File: config.mk
export PLATFORM = asap7
export DESIGN_NAME = xout_frame_accum_flat
export DESIGN_NICKNAME = d
export VERILOG_FILES = /design/src/rtl/xout_frame_accum_if.sv /design/src/rtl/xout_frame_accum.sv /design/src/flat_wrapper.sv
export SDC_FILE = /design/constraint.sdc
export NUM_CORES = 1
export LEC_CHECK = 0
export BUFFER_PORTS_ARGS = -buffer_cell BUFx2_ASAP7_75t_R
export CAP_MARGIN = 15
export CORE_AREA = 0.8 0.8 11.2 11.4
export CORNER = BC
export DETAILED_ROUTE_END_ITERATION = 7
export DIE_AREA = 0 0 12 12.2
export GPL_ROUTABILITY_DRIVEN = 0
export PLACE_DENSITY = 0.65
export SYNTH_ARGS = -nofsm -noshare
export SYNTH_HDL_FRONTEND = slang
export SYNTH_SLANG_ARGS = --single-unit
File: constraint.sdc
# times in ps, capacitances in fF
create_clock -name CLK -period 416 [get_ports CLK]
set_input_delay 20.8 -clock CLK [delete_from_list [all_inputs] [get_ports CLK]]
set_output_delay 20.8 -clock CLK [all_outputs]
set_load 1 [all_outputs]
File: src/rtl/xout_frame_accum_if.sv
// xout_frame_accum_if: sample-in / frame-result-out handshake bundle
interface xout_frame_accum_if #(parameter int ACC_W = 16);
  logic [7:0]       XIN;
  logic             XIN_VALID;
  logic             XIN_READY;
  logic [ACC_W-1:0] SUM;
  logic [7:0]       MAXV;
  logic             OUT_VALID;
  logic             OUT_READY;
  modport master (output XIN, XIN_VALID, OUT_READY, input XIN_READY, SUM, MAXV, OUT_VALID);
  modport slave  (input XIN, XIN_VALID, OUT_READY, output XIN_READY, SUM, MAXV, OUT_VALID);
endinterface

File: src/rtl/xout_frame_accum.sv
// xout_frame_accum: sums and maxes FRAME_LEN accepted samples, holds the result until consumed
module xout_frame_accum #(
  parameter int FRAME_LEN = 4,
  parameter int ACC_W     = 16
) (
  input logic CLK,
  input logic RST,
  xout_frame_accum_if.slave bus
);
  localparam int CW = $clog2(FRAME_LEN + 1);
  typedef enum logic {ACCUM, HOLD} state_t;
  state_t           state_q, state_d;
  logic [CW-1:0]    cnt_q, cnt_d;
  logic [ACC_W-1:0] acc_q, acc_d, sum_q, sum_d, acc_next;
  logic [7:0]       mx_q, mx_d, maxv_q, maxv_d, mx_next;
  logic             ov_q, ov_d, accept, last, consume;
  always_comb begin
    accept   = state_q == ACCUM && bus.XIN_VALID;
    last     = accept && cnt_q == CW'(FRAME_LEN - 1);
    consume  = state_q == HOLD && bus.OUT_READY;
    acc_next = acc_q + ACC_W'(bus.XIN);
    mx_next  = bus.XIN > mx_q ? bus.XIN : mx_q;
    state_d  = last ? HOLD : consume ? ACCUM : state_q;
    cnt_d    = last ? '0 : accept ? cnt_q + CW'(1) : cnt_q;
    acc_d    = last ? '0 : accept ? acc_next : acc_q;
    mx_d     = last ? '0 : accept ? mx_next : mx_q;
    sum_d    = last ? acc_next : sum_q;
    maxv_d   = last ? mx_next : maxv_q;
    ov_d     = last ? 1'b1 : consume ? 1'b0 : ov_q;
  end
  always_ff @(posedge CLK) begin
    if (RST) begin
      state_q <= ACCUM;
      cnt_q   <= '0;
      acc_q   <= '0;
      mx_q    <= '0;
      sum_q   <= '0;
      maxv_q  <= '0;
      ov_q    <= 1'b0;
    end else begin
      state_q <= state_d;
      cnt_q   <= cnt_d;
      acc_q   <= acc_d;
      mx_q    <= mx_d;
      sum_q   <= sum_d;
      maxv_q  <= maxv_d;
      ov_q    <= ov_d;
    end
  end
  assign bus.XIN_READY = state_q == ACCUM;
  assign bus.SUM       = sum_q;
  assign bus.MAXV      = maxv_q;
  assign bus.OUT_VALID = ov_q;
endmodule

File: src/flat_wrapper.sv
// flat-port wrapper written by rule: the top's interface ports become plain ports
module xout_frame_accum_flat 
#(
  parameter int FRAME_LEN = 4,
  parameter int ACC_W     = 16
)
  (CLK, RST, bus_XIN, bus_XIN_VALID, bus_OUT_READY, bus_XIN_READY, bus_SUM, bus_MAXV, bus_OUT_VALID);
  xout_frame_accum_if #(.ACC_W(ACC_W)) bus_i ();
  input logic CLK;
  input logic RST;
  input wire logic [$bits(bus_i.XIN)-1:0] bus_XIN;
  input wire logic [$bits(bus_i.XIN_VALID)-1:0] bus_XIN_VALID;
  input wire logic [$bits(bus_i.OUT_READY)-1:0] bus_OUT_READY;
  output wire logic [$bits(bus_i.XIN_READY)-1:0] bus_XIN_READY;
  output wire logic [$bits(bus_i.SUM)-1:0] bus_SUM;
  output wire logic [$bits(bus_i.MAXV)-1:0] bus_MAXV;
  output wire logic [$bits(bus_i.OUT_VALID)-1:0] bus_OUT_VALID;
  assign bus_i.XIN = bus_XIN;
  assign bus_i.XIN_VALID = bus_XIN_VALID;
  assign bus_i.OUT_READY = bus_OUT_READY;
  assign bus_XIN_READY = bus_i.XIN_READY;
  assign bus_SUM = bus_i.SUM;
  assign bus_MAXV = bus_i.MAXV;
  assign bus_OUT_VALID = bus_i.OUT_VALID;
  xout_frame_accum #(.FRAME_LEN(FRAME_LEN), .ACC_W(ACC_W)) u_core (.CLK(CLK), .RST(RST), .bus(bus_i));
endmodule
# Word-level counts from Yosys, hierarchy flattened
# Index checks and enable logic that the tools add are counted.
# totals
regBits,52
latchBits,0
mem_bits_rw,0
romBits,0
out_inout_bits,26
elab_cells,19
memories,0
# classes
addsub,2
multipliers,0
div,0
magnitude_cmp,1
n_eq_ne,1
shifts,0
muxes,3
bitwise_logic,1
reduce_logical,5
# ops
cell,n
$add A16 B8 Y16,1
$gt A8 B8 Y1,1
$mux W8,1
$add A3 B1 Y3 const B,1
$eq A3 B2 Y1 const B,1
$logic_and A1 B1 Y1,3
$mux W1,2
$reduce_bool A2 Y1,1
$reduce_or A2 Y1,1
$not A1 Y1,1

# Depth between registers and ports, before layout
# Gate-level depths: netlist (run 1).
# depth
word_depth,4
ltp_mapped,10

# Least setup slack after synthesis (run 1)
# Ideal clock, no wire load.
# synth_timing
path_kind,reg2reg
start,register u_core.acc_q[0]
end,register u_core.acc_q[14]
setup_time_ps,15.1
t_arrival_ps,234.2
slack_ps,166.8
path_stages_with_launch,11
path_buffers,0
period_less_slack_ps,249.2
path_cell_list,DFFHQNx1 INVx1 AND2x2 FAx1 INVx1 MAJx2 MAJx2 AND3x1 NOR2x1 OA31x2 OA21x2
# synth_via
elab_chain_cells,1
# synth_rtl
element,line,source
from (decl),xout_frame_accum.sv:14,"logic [ACC_W-1:0] acc_q, acc_d, sum_q, sum_d, acc_next;"
from (signal assigned),xout_frame_accum.sv:35,acc_q <= '0;
from (signal assigned),xout_frame_accum.sv:43,acc_q <= acc_d;
$add A16 B8 Y16,xout_frame_accum.sv:21,acc_next = acc_q + ACC_W'(bus.XIN);
# Every way passes these cells.
# A chain may end at the register's enable or synchronous reset.

# Worst setup path after layout (run 1)
# layout_timing
start,register u_core.state_q
end,register u_core.sum_q[15] (netlist: u_core.bus.SUM[15])
# layout_via
elab_chain_cells,3
# layout_rtl
element,line,source
from (decl),xout_frame_accum.sv:12,"state_t state_q, state_d;"
from (signal assigned),xout_frame_accum.sv:41,state_q <= state_d;
$not A1 Y1,xout_frame_accum.sv:18,accept = state_q == ACCUM && bus.XIN_VALID;
$logic_and A1 B1 Y1,xout_frame_accum.sv:18,
$logic_and A1 B1 Y1,xout_frame_accum.sv:19,last = accept && cnt_q == CW'(FRAME_LEN - 1);
to (signal assigned),xout_frame_accum.sv:45,sum_q <= sum_d;
to (decl),xout_frame_accum.sv:14,
# Every way passes these cells.

==> impl_results.md, run 1 <==
- Post-synth ARST share: 0
- Grt total ovfl: 0
- Maximum root-to-sink buffer count: 2
- CTS sink count: 52
- CP Data Required Time: 455 ps
- H-tree depth: 2
- Area growth syn-to-layout: 7.76%
- Hold Path Class: in2reg
- Total Die Area: 146 um2
- Routed wire length: 832 um
- CTS Root Cell: BUFx2
- Final slew viol count: 0
- Area after DPL: 49.5 um2
- Max IR drop VDD: 2610 uV
- Startpoint Class: register
- Pwr per Cell Area: 8690 nW/um2
- CTS tree: done
- Vias in the first global route: 2,979
- Max-cap viol count: 0
- Clock skew: 4.74 ps
- Sequential-to-total area share from yosys stat: 0.323
- Tcrit/Tclk final: 0.762
- Via count: 3,168
- Die width: 12 um
- Placed instance count: 461
- RSZ-0062 raised after global routing: false
- Final nets: 406
- Postcts setup bufs: 0
- Die height: 12.2 um
- Dpl hpwl: 609 um
- Area of the mapped netlist: 47.0 um2
- Crit-path most repeated cell: NAND2x1
- I/O pins: 38
- Total GRT Usage: 0.0700
- Most frequent cells in the layout: 52 x INVx1, 52 x DFFHQNx1, 45 x BUFx2
- Sequential Area: 15.2 um2
- Multi-input gate area: 26.9 um2
- Syn nets: 383
- Initial Util: 0.430
- CP endpoint kind: register
- Mapped Avg Cell Area: 0.127 um2
- DRC Markers: 0
- Setup TNS: 0 ps
- Kind of critical path: reg2reg
- Worst-path maximum fanout: 33
- Vias per cell: 6.71
- Layout Utilization: 0.464
- Status: complete, no violations
- Worst Path Arrival: 356 ps
- Final Hold Vio Count: 0
- Final setup vio count: 0
- WL/cell: 1.76 um
- Final Power: 0.440 mW
- Clk slew on worst S/H paths: 35 ps
- I/O Buffers: 37
- Fillers: 583
- Core Region: 109 um2
- CP peak stage delay: 53 ps
- CP Cell Sequence: NAND2x1 > BUFx3 > NOR3x1 > NAND2x1 > AND2x2 > AO32x1 > OR2x2 > OR3x1
- Crit-path slowest cell: DFFHQNx1
- Largest net degree at the start of global routing: 34
- Final worst path period need: 317 ps
- CTS Buf Count: 5
- Post-synth top flop: DFFHQNx1
- Gate Count Post-Synth: 370
- # diodes: 0
- Core Rows: 39
- Unique cell type count in the Yosys netlist: 41
- Relative slew slack: 0.648
- Register bit count reported by yosys: 52
- Post-DRT Antenna Nets: 0
- Syn. warnings: 1
- Share of post-route cells with drive strength above 1: 0.404
- DRT iter0 DRCs: 51
- First-pass GRT wire length: 1.37 mm
- Post-route insts no fill: 472
- Clock Latency Late Sink: 44 ps
- Drt pass-1 iters: 4
- Static Leak: 33.4 nW
- F_max: 3160 MHz
- Design Area, Final: 50.6 um2
- Worst-Margin Slew: 113 ps
cells by family (layout without fill, tap and decap cells):
logic type	after synthesis	in the layout	share of synthesized area
simple gates	106	106	0.210
compound gates	99	99	0.249
buf+inv	79	103	0.106
flops	52	52	0.323
xor+xnor	26	26	0.0887
fa+ha+maj	8	8	0.0239
power by group:
part           switching, mW  internal, mW  total, mW
sequential            0.0108         0.199      0.210
clock                 0.0626        0.0551      0.118
combinational         0.0527        0.0600      0.113
worst max-delay path: cells and delay by family (launching register included):
family | cells | cell delay, ps
buffers and inverters | 1 | 30
DFF | 1 | 53
and+or+nand+nor | 6 | 182
AOI/OAI and AO/OA | 1 | 27
per-layer routing:
layer | vias to the layer above | routed length, um | part of all wire | track usage
M7 | - | 0 | 0 | 0
M6 | 0 | 0 | 0 | 0
M1 | 1304 | - | - | -
M5 | 0 | 23 | 0.028 | 0.0196
M2 | 1740 | 350 | 0.42 | 0.155
M3 | 99 | 421 | 0.51 | 0.147
M4 | 25 | 36 | 0.043 | 0.0174
Yosys cell counts, drive strengths merged (2+ instances only):
cell type,number,area [um2]
AND4,4,0.408
AOI21,4,0.467
OR3,13,1.14
NAND2,16,1.46
OAI21,7,0.816
AO221,4,0.583
MAJ,7,0.919
XNOR2,22,3.53
DFFHQN,52,15.2
XOR2,4,0.642
OA211,19,2.22
OA21,20,2.04
OR2,6,0.554
INV,54,2.39
AND3,21,1.84
OR5,2,0.233
AO31,2,0.467
NOR2,17,1.49
OA31,2,0.437
NOR3,2,0.321
AOI211,2,0.350
AND2,21,2.01
AO22,7,0.933
BUF,25,2.58
OR4,3,0.306
AO32,9,1.05
AO21,20,1.75
stage by stage:
step | setup WS, ps | hold WS (ps)
floorplan | 167 | 30.5
detailed placement | 110 | 38.6
finish | 99.1 | 5.57
CTS | 111 | 0.630
global placement | 114 | 38.8
global route | 94.5 | 3.77
path summary, 6_finish.rpt:
| path | to | slack [ps] | from | cells after the start |
|---|---|---|---|---|
| hold / removal | u_core.state_q | 6 | bus_OUT_READY | 4 |
| setup / recovery | u_core.bus.SUM[15] | 99 | u_core.state_q | 8 |
| hold reg to reg | u_core.bus.MAXV[1] | 43 | u_core.bus.MAXV[1] | 1 |
| setup reg to reg | u_core.bus.SUM[15] | 99 | u_core.state_q | 8 |
cell type report:
cell class                      count  area share
Clock buffer                        8      0.0187
Tap cell                           78      0.0449
Timing Repair Buffer               41      0.0593
Multi-Input combinational cell    239       0.530
Sequential cell                    52       0.299
Inverter                           54      0.0472
sequential cells by signal, summed over array words and instances (netlist names):
signal	count
u_core.cnt_q	3
u_core.state_q	1
u_core.bus.MAXV	8
u_core.bus.SUM	16
u_core.acc_q	16
u_core.mx_q	8
what timing repair did:
action / in CTS / in global routing
endpoints found under the hold margin: 7 / 1
resized for setup: 0 / 0
hold buffers: 2 / 1
No activity file was read; power rests on OpenSTA's default activity.
==> run 2, diff against run 1 <==
--- a/config.mk
+++ b/config.mk
@@ -12,7 +12,7 @@
 export DETAILED_ROUTE_END_ITERATION = 7
 export DIE_AREA = 0 0 12 12.2
 export GPL_ROUTABILITY_DRIVEN = 0
-export PLACE_DENSITY = 0.65
+export PLACE_DENSITY = 0.68
 export SYNTH_ARGS = -nofsm -noshare
 export SYNTH_HDL_FRONTEND = slang
 export SYNTH_SLANG_ARGS = --single-unit
==> constraint.sdc (replaced) <==
# times in ps, capacitances in fF
create_clock -name CLK -period 290 [get_ports CLK]
set_input_delay 14.5 -clock CLK [delete_from_list [all_inputs] [get_ports CLK]]
set_output_delay 14.5 -clock CLK [all_outputs]
set_load 1 [all_outputs]
==> impl_results.md, run 2 (synthesized netlist as in run 1, its figures left out) <==
- CTS Buf Count: 5 (unchanged)
- Final setup vio count: 0 (unchanged)
- Die width: 12 um (unchanged)
- Clk slew on worst S/H paths: 38 ps (+3 ps)
- Layout Utilization: 0.468 (+0.00401)
- Static Leak: 33.9 nW (+1.2%)
- I/O Buffers: 37 (unchanged)
- Post-DRT Antenna Nets: 0 (unchanged)
- Final worst path period need: 265 ps (-52.1 ps)
- Fillers: 582 (-0.17%)
- Status: complete, no violations
- Initial Util: 0.430 (unchanged)
- Max IR drop VDD: 4800 uV (+84%)
- Drt pass-1 iters: 5 (+1)
- First-pass GRT wire length: 1.41 mm (+2.9%)
- CTS sink count: 52 (unchanged)
- CP endpoint kind: register
- DRC Markers: 0 (unchanged)
- Area after DPL: 49.8 um2 (+0.71%)
- Setup TNS: 0 ps (unchanged)
- Kind of critical path: reg2reg
- Vias in the first global route: 3,030 (+1.7%)
- Crit-path slowest cell: DFFHQNx1
- Total Die Area: 146 um2 (unchanged)
- Grt total ovfl: 0 (unchanged)
- Design Area, Final: 51.1 um2 (+0.86%)
- Placed instance count: 465 (+0.87%)
- Max-cap viol count: 0 (unchanged)
- H-tree depth: 2 (unchanged)
- CTS tree: done
- Startpoint Class: register
- Die height: 12.2 um (unchanged)
- Relative slew slack: 0.760 (+0.112)
- Share of post-route cells with drive strength above 1: 0.414 (+0.0104)
- Final nets: 413 (+1.7%)
- Multi-input gate area: 26.9 um2 (unchanged)
- Vias per cell: 6.72 (+0.19%)
- RSZ-0062 raised after global routing: false
- Tcrit/Tclk final: 0.913 (+0.151)
- I/O pins: 38 (unchanged)
- Pwr per Cell Area: 12,100 nW/um2 (+39%)
- R2r startpoint: u_core.acc_q[0]
- Dpl hpwl: 643 um (+5.5%)
- Core Region: 109 um2 (unchanged)
- CP Cell Sequence: INVx1 > AND2x2 > FAx1 > INVx1 > MAJx2 > MAJx2 > AND3x1 > NOR2x1 > OA31x2 > OA21x2
- M3 wire len: 449 um (+6.7%)
- WL/cell: 1.81 um (+2.8%)
- Routed wire length: 868 um (+4.3%)
- Total GRT Usage: 0.0721 (+0.00207)
- F_max: 3780 MHz (+20%)
- # diodes: 0 (unchanged)
- Sequential Area: 15.2 um2 (unchanged)
- DRT iter0 DRCs: 103 (+100%)
- Hold Path End: u_core.mx_q[3]
- Maximum root-to-sink buffer count: 2 (unchanged)
- R2R depth: 10 (+2)
- CTS Root Cell: BUFx2
- Core Rows: 39 (unchanged)
- Final Hold Vio Count: 0 (unchanged)
- Worst Path Arrival: 301 ps (-55 ps)
- CP Depth: 10 (+2)
- Worst hold slack: 1.28 ps (-4.28 ps)
- Postcts setup bufs: 0 (unchanged)
- Top delay family on crit path: simple AND/OR/NAND/NOR gates
- R2R setup slack: 25 ps (-74 ps)
- Clock skew: 5.34 ps (+0.601 ps)
- HP Start: bus_XIN[3]
- R2R Path End: u_core.acc_q[14]
- Most frequent cells in the layout: 52 x INVx1, 52 x DFFHQNx1, 48 x BUFx2
- M4 Wirelength: 46 um (+28%)
- Area growth syn-to-layout: 8.69%
- Clock Latency Late Sink: 45 ps (+2 ps)
- Largest net degree at the start of global routing: 21 (-38%)
- Post-route insts no fill: 479 (+1.5%)
- Hold Path Class: in2reg
- Via count: 3,221 (+1.7%)
- Final slew viol count: 0 (unchanged)
- CP peak stage delay: 50 ps (-3 ps)
- CP Data Required Time: 326 ps (-129 ps)
- M2 wire length: 355 um (+1.4%)
- Worst-Margin Slew: 76.8 ps (-35.8 ps)
- Buf+Inv Stages, Crit Path: 2 (+1)
- Worst-path maximum fanout: 7 (-79%)
- Hold path cells: 3 (-1)
[run 2: cell types whose count changed in the layout (fill, tap and decap cells not counted), sizes merged]
cell	before	now
BUF	49	54
INV	54	56
[run 2: final cells by class]
class                           count  area share
Multi-Input combinational cell    239       0.526
Inverter                           54      0.0468
Tap cell                           78      0.0445
Sequential cell                    52       0.297
Timing Repair Buffer               48      0.0699
Clock inverter                      2     0.00428
Clock buffer                        6      0.0117
[run 2: per-stage QoR]
step	power (mW)	setup slack [ps]
floorplan	0.464	40.8
global placement	0.472	31.6
detailed placement	0.473	27.9
CTS	0.619	25.2
global route	0.635	14.3
finish	0.618	25.2
[run 2: report_power, final]
part,internal [mW],total [mW],leakage (nW),switching [mW]
Sequential,0.286,0.301,8.52,0.0154
Clock,0.0546,0.153,0.625,0.0984
Combinational,0.0877,0.164,24.7,0.0766
Total,0.428,0.618,33.9,0.190
[run 2: routing by layer]
layer	part of all wire	GRT usage	vias up
M5	0.018	0.0154	0
M2	0.41	0.164	1760
M4	0.053	0.0163	25
M6	0	0	0
M3	0.52	0.153	118
M1	-	-	1318
M7	0	0	-
[run 2: timing repair]
| item | 4_1_cts | 5_1_grt |
|---|---|---|
| resized for setup | 0 | 0 |
| hold endpoints to repair | 7 | 1 |
| hold buffers | 5 | 1 |
[run 2: tightest hold or removal path: stages]
cell    delay (ps)
BUFx2           17
AND3x1          13
OA21x2          16
[run 2: how the worst max path moves through the flow]
stage	startpoint	endpoint	slack (ps)
2_1_floorplan	u_core.acc_q[0]	u_core.acc_q[14]	41
3_3_place_gp	u_core.acc_q[0]	u_core.acc_q[14]	32
3_5_place_dp	u_core.acc_q[0]	u_core.acc_q[14]	28
4_1_cts	u_core.acc_q[0]	u_core.acc_q[14]	25
5_1_grt	u_core.acc_q[0]	u_core.acc_q[14]	14
6_report	u_core.acc_q[0]	u_core.acc_q[14]	25
